### config.mk
export PLATFORM = ihp-sg13g2
export DESIGN_NAME = stage_id_queue
export DESIGN_NICKNAME = d
export VERILOG_FILES = /design/src/rtl/stage_id_queue.sv
export SDC_FILE = /design/constraint.sdc
export NUM_CORES = 1
export LEC_CHECK = 0
export CAP_MARGIN = 15
export CORE_ASPECT_RATIO = 0.8
export CORE_MARGIN = 20
export CORE_UTILIZATION = 56
export DETAILED_ROUTE_END_ITERATION = 12
export DONT_BUFFER_PORTS = 1
export PLACE_DENSITY = 0.86
export REMOVE_ABC_BUFFERS = 1
export SYNTH_ARGS = -nofsm -noshare
export SYNTH_HDL_FRONTEND = slang
export SYNTH_SLANG_ARGS = --single-unit
### constraint.sdc
create_clock -name clk_in -period 1.5 [get_ports clk_in]
set_input_delay 0.225 -clock clk_in [delete_from_list [all_inputs] [get_ports clk_in]]
set_output_delay 0.225 -clock clk_in [all_outputs]
set_load 0.05 [all_outputs]
### src/rtl/stage_id_queue.sv
// stage_id_queue: DEPTH-entry instruction buffer between IF and dispatch,
// followed by one registered RV32I decode stage with register-file read,
// flush, back-pressure, occupancy reporting and illegal-opcode flagging.

`ifndef STAGE_ID_QUEUE_DEFS
`define STAGE_ID_QUEUE_DEFS
`define OpBus        4:0
`define CatagoryBus  2:0
`define OpAdd    5'd0
`define OpSub    5'd1
`define OpSll    5'd2
`define OpSlt    5'd3
`define OpSltu   5'd4
`define OpXor    5'd5
`define OpSrl    5'd6
`define OpSra    5'd7
`define OpOr     5'd8
`define OpAnd    5'd9
`define OpBeq    5'd10
`define OpBne    5'd11
`define OpBlt    5'd12
`define OpBge    5'd13
`define OpBltu   5'd14
`define OpBgeu   5'd15
`define OpLb     5'd16
`define OpLh     5'd17
`define OpLw     5'd18
`define OpLbu    5'd19
`define OpLhu    5'd20
`define OpSb     5'd21
`define OpSh     5'd22
`define OpSw     5'd23
`define OpJal    5'd24
`define OpJalr   5'd25
`define CatagoryArith    3'd0
`define CatagoryShift    3'd1
`define CatagoryLogic    3'd2
`define CatagoryCompare  3'd3
`define CatagoryBranch   3'd4
`define CatagoryJump     3'd5
`define CatagoryLoad     3'd6
`define CatagoryStore    3'd7
`endif

module stage_id_queue #(
  parameter int DEPTH = 4,
  parameter int PTR_W = 2,
  parameter int XLEN  = 32
) (
  input  logic                clk_in,
  input  logic                rst_in,
  input  logic                rdy_in,
  input  logic                flush_in,
  input  logic                in_valid,
  output logic                in_ready,
  input  logic [XLEN-1:0]     in_pc,
  input  logic [31:0]         in_inst,
  input  logic [XLEN-1:0]     in_npc,
  input  logic                in_predict,
  output logic [4:0]          read_addr1,
  input  logic [XLEN-1:0]     read_data1,
  output logic [4:0]          read_addr2,
  input  logic [XLEN-1:0]     read_data2,
  output logic                out_valid,
  input  logic                out_ready,
  output logic [XLEN-1:0]     out_pc,
  output logic [XLEN-1:0]     out_npc,
  output logic                out_predict,
  output logic [`OpBus]       out_op,
  output logic [`CatagoryBus] out_catagory,
  output logic [4:0]          out_rs1_addr,
  output logic [4:0]          out_rs2_addr,
  output logic [4:0]          out_rd_addr,
  output logic                out_rs1_request,
  output logic                out_rs2_request,
  output logic [XLEN-1:0]     out_rs1_data,
  output logic [XLEN-1:0]     out_rs2_data,
  output logic [XLEN-1:0]     out_imm1,
  output logic [XLEN-1:0]     out_imm2,
  output logic                out_imm_rs1_sel,
  output logic                out_imm_rs2_sel,
  output logic                out_rd_write,
  output logic                out_rd_load,
  output logic                out_branch,
  output logic                out_jump,
  output logic                out_illegal,
  output logic [PTR_W:0]      occupancy
);

  localparam logic [PTR_W:0] FULL_CNT   = (PTR_W+1)'(DEPTH);
  localparam logic [6:0]     OPC_LUI    = 7'b0110111;
  localparam logic [6:0]     OPC_AUIPC  = 7'b0010111;
  localparam logic [6:0]     OPC_JAL    = 7'b1101111;
  localparam logic [6:0]     OPC_JALR   = 7'b1100111;
  localparam logic [6:0]     OPC_BRANCH = 7'b1100011;
  localparam logic [6:0]     OPC_LOAD   = 7'b0000011;
  localparam logic [6:0]     OPC_STORE  = 7'b0100011;
  localparam logic [6:0]     OPC_OPIMM  = 7'b0010011;
  localparam logic [6:0]     OPC_OP     = 7'b0110011;
  localparam logic [6:0]     OPC_FENCE  = 7'b0001111;
  localparam logic [6:0]     OPC_SYSTEM = 7'b1110011;

  // Widen a 32-bit sign-extended immediate to XLEN.
  function automatic logic [XLEN-1:0] sext32(input logic [31:0] v);
    sext32 = XLEN'($signed(v));
  endfunction

  // Buffer storage and pointers
  logic [XLEN-1:0] pc_mem_r   [DEPTH];
  logic [31:0]     inst_mem_r [DEPTH];
  logic [XLEN-1:0] npc_mem_r  [DEPTH];
  logic            pred_mem_r [DEPTH];
  logic [PTR_W-1:0] head_r;
  logic [PTR_W-1:0] tail_r;
  logic [PTR_W:0]   count_r;

  logic push_s;
  logic pop_s;

  // Head entry and its fields
  logic [XLEN-1:0] head_pc_s;
  logic [31:0]     head_inst_s;
  logic [XLEN-1:0] head_npc_s;
  logic            head_pred_s;
  logic [6:0]      opcode_s;
  logic [2:0]      funct3_s;
  logic [6:0]      funct7_s;
  logic [4:0]      rs1_s;
  logic [4:0]      rs2_s;
  logic [4:0]      rd_s;
  logic [XLEN-1:0] imm_i_s;
  logic [XLEN-1:0] imm_s_s;
  logic [XLEN-1:0] imm_b_s;
  logic [XLEN-1:0] imm_u_s;
  logic [XLEN-1:0] shamt_s;

  // Decoded bundle
  logic [`OpBus]       dec_op_s;
  logic [`CatagoryBus] dec_cat_s;
  logic                dec_rs1_req_s;
  logic                dec_rs2_req_s;
  logic                dec_rd_write_s;
  logic                dec_rd_load_s;
  logic                dec_branch_s;
  logic                dec_jump_s;
  logic                dec_illegal_s;
  logic                dec_sel1_s;
  logic                dec_sel2_s;
  logic [XLEN-1:0]     dec_imm1_s;
  logic [XLEN-1:0]     dec_imm2_s;
  logic [4:0]          dec_rs1_addr_s;
  logic [4:0]          dec_rs2_addr_s;
  logic [4:0]          dec_rd_addr_s;
  logic [XLEN-1:0]     dec_rs1_data_s;
  logic [XLEN-1:0]     dec_rs2_data_s;

  // No full-bypass: in_ready depends only on the registered count.
  assign in_ready  = (count_r != FULL_CNT);
  assign occupancy = count_r;
  assign push_s    = in_valid & in_ready & rdy_in;
  assign pop_s     = (count_r != {(PTR_W+1){1'b0}}) & (~out_valid | out_ready) & rdy_in;

  assign head_pc_s   = pc_mem_r[head_r];
  assign head_inst_s = inst_mem_r[head_r];
  assign head_npc_s  = npc_mem_r[head_r];
  assign head_pred_s = pred_mem_r[head_r];

  assign opcode_s = head_inst_s[6:0];
  assign rd_s     = head_inst_s[11:7];
  assign funct3_s = head_inst_s[14:12];
  assign rs1_s    = head_inst_s[19:15];
  assign rs2_s    = head_inst_s[24:20];
  assign funct7_s = head_inst_s[31:25];

  assign read_addr1 = rs1_s;
  assign read_addr2 = rs2_s;

  assign imm_i_s = sext32({{20{head_inst_s[31]}}, head_inst_s[31:20]});
  assign imm_s_s = sext32({{20{head_inst_s[31]}}, head_inst_s[31:25], head_inst_s[11:7]});
  assign imm_b_s = sext32({{19{head_inst_s[31]}}, head_inst_s[31], head_inst_s[7],
                           head_inst_s[30:25], head_inst_s[11:8], 1'b0});
  assign imm_u_s = sext32({head_inst_s[31:12], 12'd0});
  assign shamt_s = XLEN'(head_inst_s[24:20]);

  // Decode the head entry into the next output bundle.
  always_comb begin
    dec_op_s       = `OpAdd;
    dec_cat_s      = `CatagoryArith;
    dec_rs1_req_s  = 1'b0;
    dec_rs2_req_s  = 1'b0;
    dec_rd_write_s = 1'b0;
    dec_rd_load_s  = 1'b0;
    dec_branch_s   = 1'b0;
    dec_jump_s     = 1'b0;
    dec_illegal_s  = 1'b0;
    dec_sel1_s     = 1'b0;
    dec_sel2_s     = 1'b0;
    dec_imm1_s     = {XLEN{1'b0}};
    dec_imm2_s     = {XLEN{1'b0}};
    case (opcode_s)
      OPC_LUI: begin
        dec_rd_write_s = 1'b1;
        dec_imm2_s     = imm_u_s;
      end
      OPC_AUIPC: begin
        dec_rd_write_s = 1'b1;
        dec_imm1_s     = head_pc_s;
        dec_imm2_s     = imm_u_s;
      end
      OPC_JAL: begin
        dec_op_s       = `OpJal;
        dec_cat_s      = `CatagoryJump;
        dec_jump_s     = 1'b1;
        dec_rd_write_s = 1'b1;
        dec_imm1_s     = head_pc_s;
        dec_imm2_s     = XLEN'(32'd4);
      end
      OPC_JALR: begin
        dec_op_s       = `OpJalr;
        dec_cat_s      = `CatagoryJump;
        dec_jump_s     = 1'b1;
        dec_rd_write_s = 1'b1;
        dec_rs1_req_s  = 1'b1;
        dec_imm1_s     = head_pc_s;
        dec_imm2_s     = XLEN'(32'd4);
      end
      OPC_BRANCH: begin
        dec_cat_s     = `CatagoryBranch;
        dec_branch_s  = 1'b1;
        dec_rs1_req_s = 1'b1;
        dec_rs2_req_s = 1'b1;
        dec_sel1_s    = 1'b1;
        dec_sel2_s    = 1'b1;
        dec_imm1_s    = head_pc_s;
        dec_imm2_s    = imm_b_s;
        case (funct3_s)
          3'b001:  dec_op_s = `OpBne;
          3'b100:  dec_op_s = `OpBlt;
          3'b101:  dec_op_s = `OpBge;
          3'b110:  dec_op_s = `OpBltu;
          3'b111:  dec_op_s = `OpBgeu;
          default: dec_op_s = `OpBeq;
        endcase
      end
      OPC_LOAD: begin
        dec_cat_s      = `CatagoryLoad;
        dec_rs1_req_s  = 1'b1;
        dec_sel1_s     = 1'b1;
        dec_rd_write_s = 1'b1;
        dec_rd_load_s  = 1'b1;
        dec_imm2_s     = imm_i_s;
        case (funct3_s)
          3'b000:  dec_op_s = `OpLb;
          3'b001:  dec_op_s = `OpLh;
          3'b100:  dec_op_s = `OpLbu;
          3'b101:  dec_op_s = `OpLhu;
          default: dec_op_s = `OpLw;
        endcase
      end
      OPC_STORE: begin
        dec_cat_s     = `CatagoryStore;
        dec_rs1_req_s = 1'b1;
        dec_rs2_req_s = 1'b1;
        dec_sel1_s    = 1'b1;
        dec_sel2_s    = 1'b1;
        dec_imm2_s    = imm_s_s;
        case (funct3_s)
          3'b000:  dec_op_s = `OpSb;
          3'b001:  dec_op_s = `OpSh;
          default: dec_op_s = `OpSw;
        endcase
      end
      OPC_OPIMM: begin
        dec_rs1_req_s  = 1'b1;
        dec_sel1_s     = 1'b1;
        dec_rd_write_s = 1'b1;
        dec_imm2_s     = imm_i_s;
        case (funct3_s)
          3'b001: begin
            dec_op_s   = `OpSll;
            dec_cat_s  = `CatagoryShift;
            dec_imm2_s = shamt_s;
          end
          3'b101: begin
            dec_op_s   = (funct7_s != 7'd0) ? `OpSra : `OpSrl;
            dec_cat_s  = `CatagoryShift;
            dec_imm2_s = shamt_s;
          end
          3'b010: begin
            dec_op_s  = `OpSlt;
            dec_cat_s = `CatagoryCompare;
          end
          3'b011: begin
            dec_op_s  = `OpSltu;
            dec_cat_s = `CatagoryCompare;
          end
          3'b100: begin
            dec_op_s  = `OpXor;
            dec_cat_s = `CatagoryLogic;
          end
          3'b110: begin
            dec_op_s  = `OpOr;
            dec_cat_s = `CatagoryLogic;
          end
          3'b111: begin
            dec_op_s  = `OpAnd;
            dec_cat_s = `CatagoryLogic;
          end
          default: dec_op_s = `OpAdd;
        endcase
      end
      OPC_OP: begin
        dec_rs1_req_s  = 1'b1;
        dec_rs2_req_s  = 1'b1;
        dec_sel1_s     = 1'b1;
        dec_sel2_s     = 1'b1;
        dec_rd_write_s = 1'b1;
        case (funct3_s)
          3'b001: begin
            dec_op_s  = `OpSll;
            dec_cat_s = `CatagoryShift;
          end
          3'b101: begin
            dec_op_s  = (funct7_s != 7'd0) ? `OpSra : `OpSrl;
            dec_cat_s = `CatagoryShift;
          end
          3'b010: begin
            dec_op_s  = `OpSlt;
            dec_cat_s = `CatagoryCompare;
          end
          3'b011: begin
            dec_op_s  = `OpSltu;
            dec_cat_s = `CatagoryCompare;
          end
          3'b100: begin
            dec_op_s  = `OpXor;
            dec_cat_s = `CatagoryLogic;
          end
          3'b110: begin
            dec_op_s  = `OpOr;
            dec_cat_s = `CatagoryLogic;
          end
          3'b111: begin
            dec_op_s  = `OpAnd;
            dec_cat_s = `CatagoryLogic;
          end
          default: dec_op_s = head_inst_s[30] ? `OpSub : `OpAdd;
        endcase
      end
      // FENCE and SYSTEM are base-set opcodes with no architectural effect here.
      OPC_FENCE:  dec_op_s = `OpAdd;
      OPC_SYSTEM: dec_op_s = `OpAdd;
      default:    dec_illegal_s = 1'b1;
    endcase
  end

  // Register indices and operand data; unused or x0 sources read as zero.
  always_comb begin
    dec_rs1_addr_s = dec_rs1_req_s ? rs1_s : 5'd0;
    dec_rs2_addr_s = dec_rs2_req_s ? rs2_s : 5'd0;
    dec_rd_addr_s  = dec_rd_write_s ? rd_s : 5'd0;
    dec_rs1_data_s = (dec_rs1_req_s && (rs1_s != 5'd0)) ? read_data1 : {XLEN{1'b0}};
    dec_rs2_data_s = (dec_rs2_req_s && (rs2_s != 5'd0)) ? read_data2 : {XLEN{1'b0}};
  end

  // Buffer write port: store the IF entry on an accepted, unflushed push.
  always_ff @(posedge clk_in) begin
    if (!rst_in && push_s && !flush_in) begin
      pc_mem_r[tail_r]   <= in_pc;
      inst_mem_r[tail_r] <= in_inst;
      npc_mem_r[tail_r]  <= in_npc;
      pred_mem_r[tail_r] <= in_predict;
    end
  end

  // Head/tail pointers and occupancy count; flush empties the buffer.
  always_ff @(posedge clk_in) begin
    if (rst_in) begin
      head_r  <= {PTR_W{1'b0}};
      tail_r  <= {PTR_W{1'b0}};
      count_r <= {(PTR_W+1){1'b0}};
    end else if (rdy_in) begin
      if (flush_in) begin
        head_r  <= {PTR_W{1'b0}};
        tail_r  <= {PTR_W{1'b0}};
        count_r <= {(PTR_W+1){1'b0}};
      end else begin
        if (push_s) tail_r <= tail_r + PTR_W'(1);
        if (pop_s)  head_r <= head_r + PTR_W'(1);
        case ({push_s, pop_s})
          2'b10:   count_r <= count_r + (PTR_W+1)'(1);
          2'b01:   count_r <= count_r - (PTR_W+1)'(1);
          default: count_r <= count_r;
        endcase
      end
    end
  end

  // Output register: load on pop, drop valid once dispatch takes the bundle.
  always_ff @(posedge clk_in) begin
    if (rst_in) begin
      out_valid       <= 1'b0;
      out_pc          <= {XLEN{1'b0}};
      out_npc         <= {XLEN{1'b0}};
      out_predict     <= 1'b0;
      out_op          <= `OpAdd;
      out_catagory    <= `CatagoryArith;
      out_rs1_addr    <= 5'd0;
      out_rs2_addr    <= 5'd0;
      out_rd_addr     <= 5'd0;
      out_rs1_request <= 1'b0;
      out_rs2_request <= 1'b0;
      out_rs1_data    <= {XLEN{1'b0}};
      out_rs2_data    <= {XLEN{1'b0}};
      out_imm1        <= {XLEN{1'b0}};
      out_imm2        <= {XLEN{1'b0}};
      out_imm_rs1_sel <= 1'b0;
      out_imm_rs2_sel <= 1'b0;
      out_rd_write    <= 1'b0;
      out_rd_load     <= 1'b0;
      out_branch      <= 1'b0;
      out_jump        <= 1'b0;
      out_illegal     <= 1'b0;
    end else if (rdy_in) begin
      if (flush_in) begin
        out_valid <= 1'b0;
      end else if (pop_s) begin
        out_valid       <= 1'b1;
        out_pc          <= head_pc_s;
        out_npc         <= head_npc_s;
        out_predict     <= head_pred_s;
        out_op          <= dec_op_s;
        out_catagory    <= dec_cat_s;
        out_rs1_addr    <= dec_rs1_addr_s;
        out_rs2_addr    <= dec_rs2_addr_s;
        out_rd_addr     <= dec_rd_addr_s;
        out_rs1_request <= dec_rs1_req_s;
        out_rs2_request <= dec_rs2_req_s;
        out_rs1_data    <= dec_rs1_data_s;
        out_rs2_data    <= dec_rs2_data_s;
        out_imm1        <= dec_imm1_s;
        out_imm2        <= dec_imm2_s;
        out_imm_rs1_sel <= dec_sel1_s;
        out_imm_rs2_sel <= dec_sel2_s;
        out_rd_write    <= dec_rd_write_s;
        out_rd_load     <= dec_rd_load_s;
        out_branch      <= dec_branch_s;
        out_jump        <= dec_jump_s;
        out_illegal     <= dec_illegal_s;
      end else if (out_ready) begin
        out_valid <= 1'b0;
      end
    end
  end

endmodule

==> flow_metrics.env, run 1 <==
export IMPL_synth_area_sq_mm=0.0494
export IMPL_worst_setup_path_type="reg -> reg"
export IMPL_rsz0062_at_grt="yes"
export IMPL_ys_flop_type="dfrbpq_1"
export IMPL_via_per_inst=6.49
export IMPL_antenna_found_initial=0
export IMPL_hold_viol_final=2
export IMPL_grt_ovfl_total=0
export IMPL_dr_pass1_iters=5
export IMPL_boundaryPins=407
export IMPL_core_area_sq_mm=0.0865
export IMPL_hold_depth=1
export IMPL_skew_ns=0.0107
export IMPL_fin_nets=3215
export IMPL_setup_viol=160
export IMPL_status="complete, but fails checks"
export IMPL_violations="hold timing, fanout limit, setup timing"
export IMPL_min_period_ns=1.88
export IMPL_drive_gt1_frac=0.121
export IMPL_reg_top3="inst_mem_r x128, npc_mem_r x128, pc_mem_r x128"
export IMPL_critPathArrivalTime_ns=2.08
export IMPL_crit_fanout=8
export IMPL_antenna_left=0
export IMPL_powerDensity_mw_per_mm2=650
export IMPL_grt_max_degree=121
export IMPL_dieArea_sq_mm=0.114
export IMPL_die_h_um=306
export IMPL_whs_ns=-0.0101
export IMPL_portBuffers=0
export IMPL_p_comb_frac=0.080
export IMPL_worst_slack_ns=-0.376
export IMPL_drtIter0Drc=1781
export IMPL_insertion_delay_ns=0.33
export IMPL_switching_share=0.168
export IMPL_drv_fanout=1
export IMPL_cp_start_kind="flop"
export IMPL_synth_area_leaders="dfrbpq_1, mux2_1, mux4_1"
export IMPL_finalCritPeriodShare=1.25
export IMPL_ir_worst_vdd_mv=10.3
export IMPL_dp_slack_ns=-0.345
export IMPL_p_int_mw=35.0
export IMPL_root_buffer="buf_16"
export IMPL_place_congestion=0.541
export IMPL_clock_path_buffers=3
export IMPL_tritoncts="done"
export IMPL_endpoint_kind="flop"
export IMPL_drc=0
export IMPL_via_count=19824
export IMPL_grt_usage=0.126
export IMPL_start_util=0.571
export IMPL_seq_power_share=0.578
export IMPL_fmax_ghz=0.533
export IMPL_drv_cap=0
export IMPL_avgSynthCellArea_sq_um=25.2
export IMPL_clkPwrFrac=0.342
export IMPL_syn_inst=1964
export IMPL_ys_types=37
export IMPL_slew_viol_final=0
export IMPL_grt_pass1_wl_mm=166
export IMPL_area_growth_pct=30.9
export IMPL_drt_wl_total_mm=120
export IMPL_rows=69
export IMPL_cts_clk_slew_worst_paths_ns=0.03
export IMPL_synth_top_area_share=0.617
export IMPL_yosysWarnings=1
export IMPL_cts_sinks=622
export IMPL_fin_tns_setup_ns=-34.97
export IMPL_synth_ff_latch_count=622
export IMPL_cts_max_level=4
export IMPL_yosysSeqAreaShare=0.617
export IMPL_p_sw_mw=7.04
export IMPL_dp_hpwl_mm=78.0
export IMPL_slew_headroom=0.863
export IMPL_hp_class="in -> reg"
export IMPL_die_w_um=372
export IMPL_wire_per_inst_um=39.3
export IMPL_grt_pass1_vias=19844
export IMPL_p_leak_nw=2000
export IMPL_tightestPinTransition_ns=0.344
export IMPL_nWellTaps=0
export IMPL_r2r_cells=10
export IMPL_yosys_area_top_type="dfrbpq_1"
export IMPL_worst_ep_required_time_ns=1.70
export IMPL_cts_buffers=95
cells in the mapped netlist, types with 2 or more instances:
cell      number
nand2b_1       5
and2_1        63
a221oi_1       6
a22oi_1       62
nand4_1        3
buf_1         65
mux2_1       390
a21o_1        51
or3_1          3
buf_2         54
nor4_1         6
dfrbpq_1     622
inv_1          8
nand2_1      191
buf_16         5
mux4_1        96
nand3_1        6
o21ai_1       69
a21oi_1       94
nor4_2         5
nor2b_1       11
buf_4         25
nor2_1        61
nand2_2       10
nand3b_1       4
nor3_1        18
nand2b_2       2
inv_2          2
nor2_2         2
and3_1         3
buf_8         16
through the flow:
step / instances / cell area [sq um] / hold slack [ns] / power (mW) / utilization
floorplan: 2420 / 52000 / 0.278 / 26.2 / -
global placement: 2723 / 55900 / 0.305 / 26.8 / 0.646
detailed placement: 2723 / 55900 / 0.310 / 26.9 / 0.646
CTS: 3011 / 63900 / -0.0246 / 41.6 / 0.739
global route: 3049 / 64700 / -0.0322 / 42.8 / 0.748
finish: 3054 / 64700 / -0.0101 / 42.0 / 0.748
power by group through the flow:
stage	clock network, mW	logic, mW	registers (mW)
after global routing	14.9	3.56	24.3
after CTS	14.3	3.11	24.3
after global placement	0	2.43	24.4
after detailed placement	0	2.51	24.4
final	14.4	3.38	24.3
after floorplan	0	1.93	24.3
area by class of cell:
cell class	instances	area (sq um)
timing repair buffer	531	8130
tie	622	4510
clock inverter	1	7.26
antenna	5	27.2
sequential	622	30500
clock buffer	97	4400
inverter	10	58.1
multi-input combinational	1166	17100
fill	2901	21800
cell usage in the layout, fill, tap and decap left out, drive strengths merged, types with 3 or more instances in the layout:
cell type	instances
buf	443
and2	63
nand4	3
a21oi	94
nand2	201
dlygate4sd3	185
inv	11
antennanp	5
o21ai	69
dfrbpq	622
nor3	19
or3	3
a221oi	6
nand3	6
mux2	390
a21o	52
nor4	11
nand2b	7
mux4	96
nor2	63
tiehi	622
nor2b	12
a22oi	62
nand3b	4
and3	3
critical path: stages (launching register included):
cell,delay [ns]
dfrbpq_2,0.21
buf_8,0.09
mux4_1,0.27
nand2b_2,0.16
nor4_2,0.15
a221oi_1,0.18
buf_2,0.13
nor4_2,0.19
buf_8,0.16
buf_16,0.09
a21o_1,0.14
routing by layer:
| layer | routed length, um | global-route usage |
|---|---|---|
| Metal5 | 208 | 0 |
| Metal4 | 8880 | 0.0106 |
| Metal3 | 45800 | 0.178 |
| Metal2 | 65000 | 0.334 |
cells by family after synthesis:
| family | after synthesis | synth area share |
|---|---|---|
| buf+inv | 175 | 0.0402 |
| other cells | 1 | 0.000147 |
| flops | 622 | 0.617 |
| xor+xnor | 1 | 0.000294 |
| compound gates | 283 | 0.0587 |
| simple gates | 396 | 0.0667 |
| mux | 486 | 0.217 |
repair_timing:
| item | 4_1_cts | 5_1_grt |
|---|---|---|
| setup buffers | 37 | 8 |
| setup endpoints to repair | 561 | 541 |
| hold buffers | 154 | 31 |
| endpoints found under the hold margin | 346 | 33 |
| pin swaps | 63 | 20 |
| cloned | 0 | 0 |
| gates resized for setup | 112 | 33 |
final timing paths:
check                        from               to  slack, ns
hold reg to reg   pc_mem_r[1][29]  pc_mem_r[1][29]       0.31
hold / removal             rst_in  out_rs2_data[2]      -0.01
setup reg to reg             flop  out_rs1_data[7]      -0.38
setup / recovery             flop  out_rs1_data[7]      -0.38
No activity file was read; power rests on OpenSTA's default activity.
==> run 2: changes to the inputs <==
--- a/config.mk
+++ b/config.mk
@@ -9,8 +9,8 @@
 export CORE_ASPECT_RATIO = 0.8
 export CORE_MARGIN = 20
-export CORE_UTILIZATION = 56
+export CORE_UTILIZATION = 40
 export DETAILED_ROUTE_END_ITERATION = 12
 export DONT_BUFFER_PORTS = 1
-export PLACE_DENSITY = 0.86
+export PLACE_DENSITY = 0.67
 export REMOVE_ABC_BUFFERS = 1
 export SYNTH_ARGS = -nofsm -noshare
==> constraint.sdc (replaced) <==
create_clock -name clk_in -period 1.5 [get_ports clk_in]
set_input_delay 0.15 -clock clk_in [delete_from_list [all_inputs] [get_ports clk_in]]
set_output_delay 0.15 -clock clk_in [all_outputs]
set_load 0.05 [all_outputs]
==> run 2 against run 1 <==
  * The flow still finishes with violations (hold timing, fanout limit, setup timing)
  * Die area up 35%
  * Hold slack worse by 0.043 ns
  * Non-clock buffer count up 20
  * First-iteration DRC count down 59%
  * Cell area up 0.55%
  * Worst setup slack better by 0.12 ns
  * Clock skew up 0.039 ns
  * Fmax up 6.9%
==> flow_metrics.env, run 2 (same netlist as run 1, synthesis figures left out) <==
export IMPL_root_buffer="buf_16"
export IMPL_drc=0
export IMPL_hold_depth=1
export IMPL_r2r_end="out_rs1_data[30]"
export IMPL_boundaryPins=407
export IMPL_clock_path_buffers=3
export IMPL_drive_gt1_frac=0.130
export IMPL_place_congestion=0.641
export IMPL_die_h_um=354
export IMPL_dp_hpwl_mm=81.2
export IMPL_cts_max_level=4
export IMPL_p_sw_mw=6.93
export IMPL_via_per_inst=5.88
export IMPL_worst_ep_required_time_ns=1.72
export IMPL_final_cell_mix="tiehi, dfrbpq_1, mux2_1"
export IMPL_min_period_ns=1.76
export IMPL_fin_tns_setup_ns=-19.54
export IMPL_design_area_sq_mm=0.0650
export IMPL_insertion_delay_ns=0.36
export IMPL_slowest_delay_ns=0.30
export IMPL_drtIter0Drc=734
export IMPL_route_metal3_wl_mm=52.0
export IMPL_critPathArrivalTime_ns=1.98
export IMPL_portBuffers=0
export IMPL_layout_commonest_cell="tiehi"
export IMPL_cts_buffers=95
export IMPL_crit_fanout=8
export IMPL_critical_path_cell_count=10
export IMPL_p_leak_nw=4100
export IMPL_dr_pass1_iters=5
export IMPL_whs_ns=-0.0535
export IMPL_wire_per_inst_um=36.1
export IMPL_slew_viol_final=0
export IMPL_drt_wl_total_mm=111
export IMPL_cts_sinks=622
export IMPL_worst_setup_path_type="reg -> reg"
export IMPL_n_antenna_cell=0
export IMPL_start_util=0.406
export IMPL_grt_max_degree=133
export IMPL_rsz0062_at_grt="yes"
export IMPL_p_comb_frac=0.080
export IMPL_status="complete, but fails checks"
export IMPL_fmax_ghz=0.570
export IMPL_reg_top3="inst_mem_r x128, npc_mem_r x128, pc_mem_r x128"
export IMPL_setup_viol=150
export IMPL_stdcell_count=3069
export IMPL_dp_cells=2754
export IMPL_cts_clk_slew_worst_paths_ns=0.03
export IMPL_r2r_cells=10
export IMPL_min_to="out_imm2[4]"
export IMPL_dr_wl_metal4_mm=2.12
export IMPL_switching_share=0.165
export IMPL_p_int_mw=35.0
export IMPL_powerDensity_mw_per_mm2=645
export IMPL_rows=82
export IMPL_antenna_found_initial=3
export IMPL_finalCritPeriodShare=1.17
export IMPL_cp_common_cell="buf_8"
export IMPL_wl_metal2_mm=56.4
export IMPL_drv_cap=0
export IMPL_worst_slack_ns=-0.255
export IMPL_placed_cell_area_sq_mm=0.0564
export IMPL_cp_slowest_cell="mux4_1"
export IMPL_endpoint_kind="flop"
export IMPL_slew_headroom=0.828
export IMPL_multi_input_area_sq_mm=0.0171
export IMPL_grt_pass1_vias=19284
export IMPL_grt_pass1_wl_mm=156
export IMPL_tritoncts="done"
export IMPL_via_count=18045
export IMPL_seq_area_sq_mm=0.0305
export IMPL_seq_power_share=0.578
export IMPL_drv_fanout=2
export IMPL_die_w_um=433
export IMPL_dieArea_sq_mm=0.153
export IMPL_tightestPinTransition_ns=0.431
export IMPL_power_mw=42.0
export IMPL_holdCritStartpoint="rst_in"
export IMPL_grt_ovfl_total=0
export IMPL_hold_viol_final=35
export IMPL_core_area_sq_mm=0.122
export IMPL_nWellTaps=0
export IMPL_crit_chain="buf_8 > mux4_1 > buf_8 > nor4_2 > a221oi_1 > buf_8 > nor4_2 > buf_8 > buf_8 > a21o_1"
export IMPL_ff2ff_setup_slack_ns=-0.26
export IMPL_grt_usage=0.0880
export IMPL_nFillCells=6060
export IMPL_critical_path_buf_inv_count=5
export IMPL_violations="hold timing, fanout limit, setup timing"
export IMPL_clkPwrFrac=0.343
export IMPL_fin_util=0.534
export IMPL_crit_family="buffers and inverters"
export IMPL_hp_class="in -> reg"
export IMPL_fin_nets=3235
export IMPL_skew_ns=0.0498
export IMPL_ir_worst_vdd_mv=14.9
export IMPL_dp_slack_ns=-0.518
export IMPL_area_growth_pct=31.6
export IMPL_cp_start_kind="flop"
export IMPL_antenna_left=0
-- run 2: worst max-delay path by stage --
stage                       endpoint
finish              out_rs1_data[30]
global route        out_rs1_data[22]
CTS                 out_rs1_data[14]
detailed placement  out_rs2_data[23]
global placement    out_rs2_data[16]
floorplan            out_rs1_data[0]
-- run 2: cell type report --
type,instances,area share
flip-flops and latches,622,0.469
multi-input cells,1166,0.263
repair buffers,551,0.130
tie cells,622,0.0694
clock buffers,97,0.0676
inverters,10,0.000893
clock inverters,1,0.000112
-- run 2: routing by layer --
| metal | part of all wire | track usage | vias to the layer above |
|---|---|---|---|
| Metal1 | - | - | 9219 |
| Metal2 | 0.51 | 0.202 | 8496 |
| Metal3 | 0.47 | 0.153 | 324 |
| Metal4 | 0.019 | 0.000654 | 6 |
| Metal5 | 0.00047 | 0 | - |
-- run 2: timing repair --
action / in CTS / in global routing
setup endpoints to repair: 244 / 343
setup buffers: 22 / 30
endpoints found under the hold margin: 502 / 75
gates resized for setup: 86 / 89
cloned: 0 / 0
pin swaps: 47 / 45
hold buffers: 150 / 18
-- run 2: power by group through the flow --
stage / clock network, mW / registers [mW] / logic (mW)
final: 14.4 / 24.2 / 3.34
after global routing: 15.1 / 24.3 / 3.59
after CTS: 14.4 / 24.2 / 3.07
after detailed placement: 0 / 24.4 / 2.56
after global placement: 0 / 24.4 / 2.51
after floorplan: 0 / 24.3 / 1.93
==> run 3: changes to the inputs <==
CORE_ASPECT_RATIO = default   (was 0.8)
CTS_BUF_LIST = sg13g2_buf_16   (was default)
PLACE_DENSITY = 0.65   (was 0.67)
clock period = 2.05 ns   (was 1.5 ns; I/O delays follow)
==> run 3 against run 2 <==
  * The run ends with hold timing, fanout limit unresolved
  * Largest power group unchanged
  * Wire length shrank 3.8%
  * Worst setup slack gained 0.31 ns
  * Utilization shrank 3.2 points
  * Total power shrank 28%
==> flow_metrics.env, run 3 (same netlist as run 1, synthesis figures left out) <==
export IMPL_fmax_ghz=0.501
export IMPL_min_period_ns=2.00
export IMPL_wire_per_inst_um=36.4
export IMPL_slew_headroom=0.812
export IMPL_rsz0062_at_grt="yes"
export IMPL_cts_sinks=622
export IMPL_fin_nets=3095
export IMPL_p_sw_mw=4.93
export IMPL_stdcell_count=2929
export IMPL_drc=0
export IMPL_status="complete, but fails checks"
export IMPL_drv_cap=0
export IMPL_endpoint_kind="flop"
export IMPL_finalCritPeriodShare=0.974
export IMPL_clkPwrFrac=0.346
export IMPL_worst_slack_ns=0.0527
export IMPL_hp_class="in -> reg"
export IMPL_powerDensity_mw_per_mm2=494
export IMPL_nFillCells=6337
export IMPL_crit_fanout=9
export IMPL_p_leak_nw=4260
export IMPL_dp_hpwl_mm=78.9
export IMPL_via_count=17345
export IMPL_p_comb_frac=0.068
export IMPL_grt_usage=0.0877
export IMPL_switching_share=0.163
export IMPL_grt_ovfl_total=0
export IMPL_portBuffers=0
export IMPL_ir_worst_vdd_mv=29.7
export IMPL_p_int_mw=25.4
export IMPL_boundaryPins=407
export IMPL_reg_top3="inst_mem_r x128, npc_mem_r x128, pc_mem_r x128"
export IMPL_seq_power_share=0.586
export IMPL_final_cell_mix="dfrbpq_1, tiehi, mux2_1"
export IMPL_cts_clk_slew_worst_paths_ns=0.02
export IMPL_via_per_inst=5.92
export IMPL_cp_start_kind="input pin"
export IMPL_place_congestion=0.601
export IMPL_die_w_um=391
export IMPL_dp_cells=2642
export IMPL_antenna_left=0
export IMPL_slew_viol_final=0
export IMPL_grt_pass1_wl_mm=154
export IMPL_start_util=0.405
export IMPL_drive_gt1_frac=0.0700
export IMPL_cts_buffers=95
export IMPL_core_area_sq_mm=0.122
export IMPL_whs_ns=-0.00886
export IMPL_worst_setup_path_type="in -> reg"
export IMPL_area_growth_pct=24.2
export IMPL_tightestPinTransition_ns=0.471
export IMPL_tritoncts="done"
export IMPL_worst_ep_required_time_ns=2.26
export IMPL_skew_ns=0.0191
export IMPL_grt_max_degree=62
export IMPL_drtIter0Drc=760
export IMPL_root_buffer="buf_16"
export IMPL_insertion_delay_ns=0.35
export IMPL_hold_viol_final=4
export IMPL_rows=92
export IMPL_antenna_found_initial=1
export IMPL_cts_max_level=4
export IMPL_dp_slack_ns=-0.0126
export IMPL_drv_fanout=1
export IMPL_fin_util=0.503
export IMPL_die_h_um=391
export IMPL_dieArea_sq_mm=0.153
export IMPL_setup_viol=0
export IMPL_violations="hold timing, fanout limit"
export IMPL_critPathArrivalTime_ns=2.21
export IMPL_clock_path_buffers=3
export IMPL_drt_wl_total_mm=106
export IMPL_dr_pass1_iters=4
export IMPL_n_antenna_cell=0
export IMPL_grt_pass1_vias=18504
export IMPL_nWellTaps=0
==> run 3: worst paths after layout <==
path | start | endpoint | slack [ns] | depth (start not counted)
hold reg to reg | pc_mem_r[2][18] | pc_mem_r[2][18] | 0.31 | 1
hold / removal | rst_in | out_imm2[31] | -0.009 | 1
setup / recovery | flush_in | out_rs2_data[25] | 0.05 | 10
setup reg to reg | flop | out_rs2_data[25] | 0.09 | 11
==> run 3: layout make-up <==
type                       instances  area [sq um]  share of cell area
clock buffer                      97          4400              0.0717
clock inverter                     1          7.26            0.000118
inverter                          10          58.1            0.000946
multi-input combinational       1166         17000               0.277
sequential                       622         30500               0.497
tie                              622          4510              0.0736
timing repair buffer             411          4920              0.0803
==> run 3: power groups by stage <==
stage / sequential, mW / clock [mW] / combinational [mW]
finish: 17.7 / 10.5 / 2.06
global route: 17.8 / 11.0 / 2.24
floorplan: 17.8 / 0 / 1.41
detailed placement: 17.9 / 0 / 1.71
CTS: 17.7 / 10.6 / 2.02
global placement: 17.8 / 0 / 1.69
==> run 3: through the flow <==
stage	area, sq um	TNS, ns	power, mW
2_1_floorplan	52000	-1965.14	19.2
3_3_place_gp	53900	0	19.5
3_5_place_dp	53900	-0.0515	19.6
4_1_cts	61100	0	30.3
5_1_grt	61400	-0.0168	31.1
6_report	61400	0	30.3
==> run 3: repair_timing <==
| action | in CTS | in global routing |
|---|---|---|
| pin swaps | 0 | 3 |
| gates cloned | 0 | 0 |
| hold buffers | 167 | 2 |
| endpoints found under the hold margin | 485 | 2 |
| endpoints found under the setup margin | 5 | 65 |
| setup buffers | 0 | 9 |
| resized for setup | 1 | 20 |
==> run 3: per-layer routing <==
| layer | track usage | routed length [um] |
|---|---|---|
| Metal2 | 0.198 | 52500 |
| Metal3 | 0.156 | 52600 |
| Metal4 | 0.000518 | 1340 |
| Metal5 | 0 | 51 |
==> run 3: worst max-delay path, cell delays in order <==
cell	delay, ns
dlygate4sd3_1	0.45
nor4_1	0.25
buf_2	0.23
nand3_1	0.11
buf_4	0.11
nor3_2	0.18
buf_8	0.13
a22oi_1	0.07
nor2_1	0.09
dlygate4sd3_1	0.39
